[config.mk]
export PLATFORM = asap7
export DESIGN_NAME = sp_ram
export DESIGN_NICKNAME = d
export VERILOG_FILES = /design/src/rtl/sp_ram.sv
export SDC_FILE = /design/constraint.sdc
export NUM_CORES = 1
export LEC_CHECK = 0
export BUFFER_PORTS_ARGS = -buffer_cell BUFx2_ASAP7_75t_R
export CORE_UTILIZATION = 39
export CORNER = BC
export DETAILED_ROUTE_END_ITERATION = 6
export SETUP_SLACK_MARGIN = 50.0
export SLEW_MARGIN = 20
export SYNTH_ARGS = -nofsm -noshare
export SYNTH_HDL_FRONTEND = slang
export SYNTH_SLANG_ARGS = --single-unit
[constraint.sdc]
# times in ps, capacitances in fF
create_clock -name clk -period 195 [get_ports clk]
set_input_delay 19.5 -clock clk [delete_from_list [all_inputs] [get_ports clk]]
set_output_delay 19.5 -clock clk [all_outputs]
set_load 2 [all_outputs]
[src/rtl/sp_ram.sv]
// Synchronous single-port RAM: one shared address, active-low chip select and a
// write/read strobe. Read data is registered and held until the next read.
module sp_ram #(
  parameter int unsigned WD = 8,
  parameter int unsigned DP = 16,
  localparam int unsigned AW = $clog2(DP)
) (
  input  logic          clk,
  input  logic          rst_n,
  input  logic          cs_n,
  input  logic          w_r_n,
  input  logic [AW-1:0] addr,
  input  logic [WD-1:0] din,
  output logic [WD-1:0] dout
);

  logic [WD-1:0] mem [DP];
  logic [WD-1:0] dout_q;
  logic          wr_en;
  logic          rd_en;

  // rst_n gates writes so the array is frozen while reset is held.
  assign wr_en = rst_n && !cs_n && w_r_n;
  assign rd_en = !cs_n && !w_r_n;

  // The storage array has no reset; its contents survive rst_n.
  always_ff @(posedge clk) begin
    if (wr_en) begin
      mem[addr] <= din;
    end
  end

  always_ff @(posedge clk or negedge rst_n) begin
    if (!rst_n) begin
      dout_q <= '0;
    end else if (rd_en) begin
      dout_q <= mem[addr];
    end
  end

  assign dout = dout_q;

endmodule

==> impl_results.md, run 1 <==
* Status: completed
* DRT M2 WL at 817 um
* Syn Area/Cell at 0.129 um2
* Post-Syn Instances at 722
* Grt ovf at 0
* Min Tclk post-route at 153 ps
* Most numerous cell in the Yosys netlist: AO21x1
* DRC at 0
* Filler cells at 1117
* Post-route setup TNS at 0 ps
* Clock tree from TritonCTS: built
* Final setup fails at 0
* Worst vdd ir at 9.90 mV
* Max FO, Critical Path at 2
* Non-filler cells, final at 890
* Number of cell rows at 56
* Yosys top cell area share at 40.2%
* Hold Crit Class: in2reg
* Htree depth at 4
* Final Max Slew Viols at 0
* Die outline width at 17.4 um
* R2R setup slack at 57 ps
* CTS Buffer Depth at 2
* Drt pass-1 iters at 3
* Final worst-path cycle share at 78.5%
* Max_slew headroom at 77.9%
* Die area at 304 um2
* Endpoints failing hold at 0
* Io pins at 24
* Crit path kind: reg2out
* Die H at 17.4 um
* Main combinational cell family by area after synthesis: simple AND/OR/NAND/NOR gates
* Sequential area share after synthesis at 43.5%
* Critical path capture point type: primary output
* Placed Cells at 837
* Ys flop type: DFFHQNx1
* Dpl cell area at 95.9 um2
* Max Fclk at 6540 MHz
* Slew at the pin closest to its max-slew limit at 70.8 ps
* M4 routed WL at 121 um
* DP HPWL at 1300 um
* Post-synth top area cell: DFFHQNx1
* RSZ-0062 raised after global routing: true
* Data required, critical path at 176 ps
* CP arrival at 134 ps
* Initial Util at 39.9%
* Worst Clk Skew at 4.10 ps
* Finished Cell Area at 105 um2
* Total track usage at 7.61%
* Gp weighted congestion at 0.575
* Worst setup SP type: flip-flop
* Number of synthesized register bits at 136
* Pin count of the biggest net entering global routing at 29
* Total CTS buffers at 17
* CP peak stage delay at 48 ps
* Synth async-reset ratio at 5.88%
* Post-Route WL at 1850 um
* Antenna cells at 0
* WHS Path Cells at 3
* Synth area leaders: DFFHQNx1 (40%), AO21x1 (13%), NOR2x1 (11%), OA211x2 (6.0%), NAND2x1 (5.7%)
* Core area at 233 um2
* Number of global-route vias before repair at 5748
* Routed length on M3 at 881 um
* Fraction of layout cells with a size suffix above 1 at 27.4%
* Worst-Skew Late Latency at 63 ps
* Crit path cell chain: INVx1 > BUFx3
* Reg2Reg Depth at 5
* DR vias/cell at 6.87
* Most frequent cells after synthesis: AO21x1 (135), DFFHQNx1 (128), NOR2x1 (120), INVx1 (62), NAND2x1 (61)
* Final nets at 781
* Antenna-violating nets left at 0
* Multi-input logic area at 45.1 um2
* Adder-cell area share of the yosys netlist at 0%
* Post-synthesis simple-gate area fraction at 25.5%
* First-pass GRT wire length at 2920 um
* IO buf count at 23
* Compound-Gate Fraction of Synth Area at 22.9%
* Static leakage at 64.1 nW
* CP max-delay cell: DFFASRHQNx1
* Area grow syn2layout at 13.2%
* DR iter-0 viols at 147
* Xor/xnor share of the synthesized area at 0%
* Clock root buffer: BUFx4
* CTS sink count at 136
* Max_cap viols at 0
* FF/Latch Area at 40.4 um2
* Ys Warns at 1
* Final hold slack at 2.80 ps
* Via count at 6114
* DR WL/cell at 2.08 um
* Pwr/cell area at 35000 mW/mm2
* Mapped Area at 92.8 um2
* Clock transition at path regs at 13 ps
* Netlist cell types at 29
cell type report:
type                       instances  share of cell area (%)
multi-input combinational        471                    42.9
sequential                       136                    38.4
clock buffer                      27                    6.32
timing repair buffer              67                    5.42
tap                              112                    3.11
inverter                          64                    2.80
clock inverter                     5                   0.721
tie                                8                   0.333
per-stage QoR:
stage	util, %	worst slack [ps]	total power, mW
floorplan	-	47.0	2.12
global placement	41.2	12.2	2.20
detailed placement	41.2	11.2	2.21
CTS	45.1	41.2	3.69
global route	45.2	37.2	3.77
finish	45.2	42.0	3.68
placed cells by master (no fill, tap or decap), drive strengths merged, types with 5 or more instances in the layout:
master and instances:
OA211 48, NAND2 61, INV 68, OR5 5, AND3 11, DFFHQN 128
DFFASRHQN 8, OR3 15, TIEHI 8, AO21 137, BUF 94, OA21 19
NOR2 121, AND2 32
state kept, by name, indices dropped and copies added (netlist names):
name	count
dout	8
mem	128
metal layers:
| metal | part of all wire [%] | up-vias | GRT usage [%] |
|---|---|---|---|
| M1 | - | 2470 | - |
| M2 | 44 | 3351 | 18.6 |
| M3 | 48 | 266 | 14.9 |
| M4 | 6.5 | 27 | 1.87 |
| M5 | 1.5 | 0 | 1.70 |
| M6 | 0 | 0 | 0 |
| M7 | 0 | - | 0 |
cells by family after synthesis:
logic type / after synthesis
other cells: 1
buf+inv: 114
flops: 136
simple gates: 255
compound gates: 216
power breakdown:
part	switching, mW	internal (mW)
Sequential	0.159	1.39
Clock	0.474	1.00
Combinational	0.273	0.388
Total	0.906	2.78
critical path: cells and delay by family (launching register included):
family / cells / cell delay (ps)
buffers and inverters: 2 / 24
DFF: 1 / 48
final timing paths:
| kind | start | end |
|---|---|---|
| worst max register to register | mem[6][5]$_DFFE_PP_ | dout[5]$_DFFE_PN0P_ |
| worst max-delay path | dout[3]$_DFFE_PN0P_ | dout[3] |
| max in group asynchronous | rst_n | dout[0]$_DFFE_PN0P_ |
| worst min-delay path | din[3] | mem[15][3]$_DFFE_PP_ |
| worst min register to register | mem[12][7]$_DFFE_PP_ | mem[12][7]$_DFFE_PP_ |
| min in group asynchronous | rst_n | dout[3]$_DFFE_PN0P_ |
timing repair:
action	CTS	global route
endpoints found under the hold margin	127	0
resized for setup	8	0
endpoints found under the setup margin	8	8
hold buffers	12	0
setup buffers	8	1
Power figures use the tool's default switching activity.
==> inputs of run 2 (changes only) <==
Settings changed: ABC_AREA set to 1.
Clock period 195 ps to 125 ps, I/O delays scaled along.
==> run 2 against run 1 <==
  * The flow now finishes with violations (setup timing)
  * Synthesized cell count increased by 3.3%
  * Die area increased by 6.0%
  * Hold slack improved by 0.73 ps
  * Total power increased by 43%
  * Largest power group unchanged
  * Core utilization increased by 4.5 points
  * Worst setup slack got worse by 59 ps
  * Via count increased by 17%
  * First-iteration DRC count decreased by 48%
  * Non-clock buffer count increased by 103
  * Sequential cell count unchanged
  * Clock-buffer cell count decreased by 1
==> impl_results.md, run 2 <==
* Most frequent cells after synthesis: NOR2x1 (138), DFFHQNx1 (128), NAND2x1 (106), OA21x2 (96), INVx1 (53) (was AO21x1 (135), DFFHQNx1 (128), NOR2x1 (120), INVx1 (62), NAND2x1 (61))
* Max FO, Critical Path at 2 (unchanged)
* Syn Area/Cell at 0.133 um2 (was 0.129 um2)
* Finished Cell Area at 124 um2 (was 105 um2)
* Worst vdd ir at 14.8 mV (was 9.90 mV)
* Non-filler cells, final at 1042 (was 890)
* Worst Path Buf+Inv at 2 (unchanged)
* DR iter-0 viols at 76 (was 147)
* Grt ovf at 0 (unchanged)
* DR WL/cell at 2.24 um (was 2.08 um)
* Crit path cell chain: INVx2 > BUFx3 (was INVx1 > BUFx3)
* Io pins at 24 (unchanged)
* Die area at 322 um2 (was 304 um2)
* DRC at 0 (unchanged)
* Clock tree from TritonCTS: built (unchanged)
* Total CTS buffers at 17 (unchanged)
* Post-Route WL at 2340 um (was 1850 um)
* Top delay family on crit path: flip-flops (unchanged)
* DR vias/cell at 6.88 (was 6.87)
* Sequential area share after synthesis at 40.7% (was 43.5%)
* Final hold slack at 3.53 ps (was 2.80 ps)
* Htree depth at 4 (unchanged)
* CTS Buffer Depth at 2 (unchanged)
* Post-synth top area cell: DFFHQNx1 (unchanged)
* Most common cell after layout, fill and taps aside: NOR2x1 (was AO21x1)
* Pre-CTS WS at -42.6 ps (was 11.2 ps)
* Via count at 7168 (was 6114)
* Dpl cell area at 104 um2 (was 95.9 um2)
* Area grow syn2layout at 24.7% (was 13.2%)
* Ys flop type: DFFHQNx1 (unchanged)
* Most numerous cell in the Yosys netlist: NOR2x1 (was AO21x1)
* Endpoints failing hold at 0 (unchanged)
* Failing checks: setup timing
* First-pass GRT wire length at 3610 um (was 2920 um)
* Placed Cells at 893 (was 837)
* CTS sink count at 136 (unchanged)
* Min Tclk post-route at 142 ps
* Max reg flops at 128 (unchanged)
* Drt pass-1 iters at 4 (was 3)
* Core area at 249 um2 (was 233 um2)
* Worst-Skew Late Latency at 63 ps (about the same)
* Filler cells at 1223 (was 1117)
* Fraction of layout cells with a size suffix above 1 at 38.4% (was 27.4%)
* Number of cell rows at 58 (was 56)
* Commonest cells after routing, fill and taps aside: NOR2x1 (137), DFFHQNx1 (128), BUFx3 (108) (was AO21x1 (135), DFFHQNx1 (128), NOR2x1 (120))
* Max_slew headroom at 78.2% (was 77.9%)
* Ys Warns at 1 (unchanged)
* Die outline width at 17.9 um (was 17.4 um)
* CP arrival at 130 ps (was 134 ps)
* RSZ-0062 raised after global routing: true (unchanged)
* Hold Crit Class: in2reg (unchanged)
* Initial Util at 39.9% (about the same)
* Biggest register: mem (unchanged)
* Netlist cell types at 26 (was 29)
* Routed length on M3 at 1160 um (was 881 um)
* Slew at the pin closest to its max-slew limit at 69.7 ps (was 70.8 ps)
* Final nets at 929 (was 781)
* Crit path kind: reg2out (unchanged)
* Pin count of the biggest net entering global routing at 25 (was 29)
* CP peak stage delay at 43 ps (was 48 ps)
* Number of global-route vias before repair at 6538 (was 5748)
* Antenna-violating nets left at 0 (unchanged)
* Final worst-path cycle share at 114%
* Final Max Slew Viols at 0 (unchanged)
* Static leakage at 82.2 nW (was 64.1 nW)
* Worst Clk Skew at 4.56 ps (was 4.10 ps)
* Die H at 17.9 um (was 17.4 um)
* Clock root buffer: BUFx4 (unchanged)
* Status: finished with violations (was completed)
* Max Fclk at 7030 MHz
* Final setup margin at -17.3 ps (was 42.0 ps)
* Post-Syn Instances at 746 (was 722)
* Synth async-reset ratio at 5.88% (unchanged)
* Data required, critical path at 113 ps (was 176 ps)
* Antenna cells at 0 (unchanged)
* Highest metal used: M5 (unchanged)
* DRT M2 WL at 963 um (was 817 um)
* CP max-delay cell: DFFASRHQNx1 (unchanged)
* Tot Pwr at 5.25 mW (was 3.68 mW)
* Worst setup SP type: flip-flop (unchanged)
* Pwr/cell area at 42500 mW/mm2 (was 35000 mW/mm2)
* Synth area leaders: DFFHQNx1 (38%), NOR2x1 (12%), OA21x2 (9.9%), NAND2x1 (9.4%), OAI21x1 (5.6%) (was DFFHQNx1 (40%), AO21x1 (13%), NOR2x1 (11%), OA211x2 (6.0%), NAND2x1 (5.7%))
* Number of synthesized register bits at 136 (unchanged)
* Critical path capture point type: primary output (unchanged)
* Final setup fails at 8 (was 0)
* IO buf count at 23 (unchanged)
* Gp weighted congestion at 0.587 (was 0.575)
* Mapped Area at 99.1 um2 (was 92.8 um2)
* Total track usage at 9.07% (was 7.61%)
* M4 routed WL at 179 um (was 121 um)
* Max_cap viols at 0 (unchanged)
* Yosys top cell area share at 37.7% (was 40.2%)
* Clock transition at path regs at 12 ps (was 13 ps)
* DP HPWL at 1470 um (was 1300 um)
run 2: changes by cell type in the layout (fill, tap and decap cells not counted), moves of 15 or more:
cell     previous run  this run
AO21x1            135        32
AOI21x1             4        40
BUFx3              36       108
NAND2x1            59        97
OA211x2            48         0
OAI21x1             0        48
AOI22x1             0        16
NAND2x2             2        38
AND2x2             27         0
NOR2x1            120       137
BUFx6f              4        21
OA21x2             19        96
OR3x1              15         0
run 2: repair_timing:
item                                    in CTS  in global routing
gates resized for setup                     64                  7
pin swaps                                  111                 59
endpoints found under the hold margin      133                  8
hold buffers                                22                  3
setup buffers                               61                 18
endpoints found under the setup margin     144                118
gates cloned                                13                  0
run 2: cell families (layout without fill, tap and decap cells):
family / Yosys count / after routing / synth area share [%]
compound gates: 232 / 232 / 25.4
buf+inv: 99 / 260 / 7.22
flops: 136 / 136 / 40.7
other cells: 1 / 8 / 0.0441
simple gates: 278 / 290 / 26.6
run 2: worst paths after layout:
path                                       from              endpoint  slack, ps  depth (start not counted)
min in group asynchronous                 rst_n   dout[0]$_DFFE_PN0P_          4                          6
max in group asynchronous                 rst_n   dout[3]$_DFFE_PN0P_        104                          6
hold reg to reg            mem[14][2]$_DFFE_PP_  mem[14][2]$_DFFE_PP_         45                          2
setup / recovery            dout[5]$_DFFE_PN0P_               dout[5]        -17                          2
hold / removal                           din[7]   mem[9][7]$_DFFE_PP_          4                          5
setup reg to reg            mem[0][3]$_DFFE_PP_   dout[3]$_DFFE_PN0P_          1                          5
run 2: metrics by stage:
step | TNS (ps) | utilization [%]
after floorplan | -2724 | -
after global placement | -4487 | 42.0
after detailed placement | -4614 | 42.0
after CTS | -131 | 48.8
after global routing | -167 | 49.7
final | -117 | 49.7
run 2: final cells by class:
type	instances	area, um2	share of cell area [%]
Clock buffer	26	5.51	4.46
Clock inverter	6	0.510	0.413
Inverter	58	2.96	2.40
Multi-Input combinational cell	522	54.1	43.8
Sequential cell	136	40.4	32.7
Tap cell	116	3.38	2.74
Tie cell	8	0.350	0.283
Timing Repair Buffer	170	16.4	13.3
run 2: worst reg2reg max path: cells and delay by family, from the launching register on:
kind	cells	stage delay, ps
compound gates	3	34
flops	1	46
simple gates	2	29
run 2: power breakdown:
part           internal (mW)  leakage, nW  switching, mW
combinational          0.587         57.6          0.535
clock                   1.27         5.68          0.707
sequential              2.00         18.9          0.152
run 2: routing by layer:
layer	up-vias	track usage [%]
M1	2744	-
M3	361	18.4
M7	-	0
M5	0	1.55
M4	40	1.93
M6	0	0
M2	4023	22.1
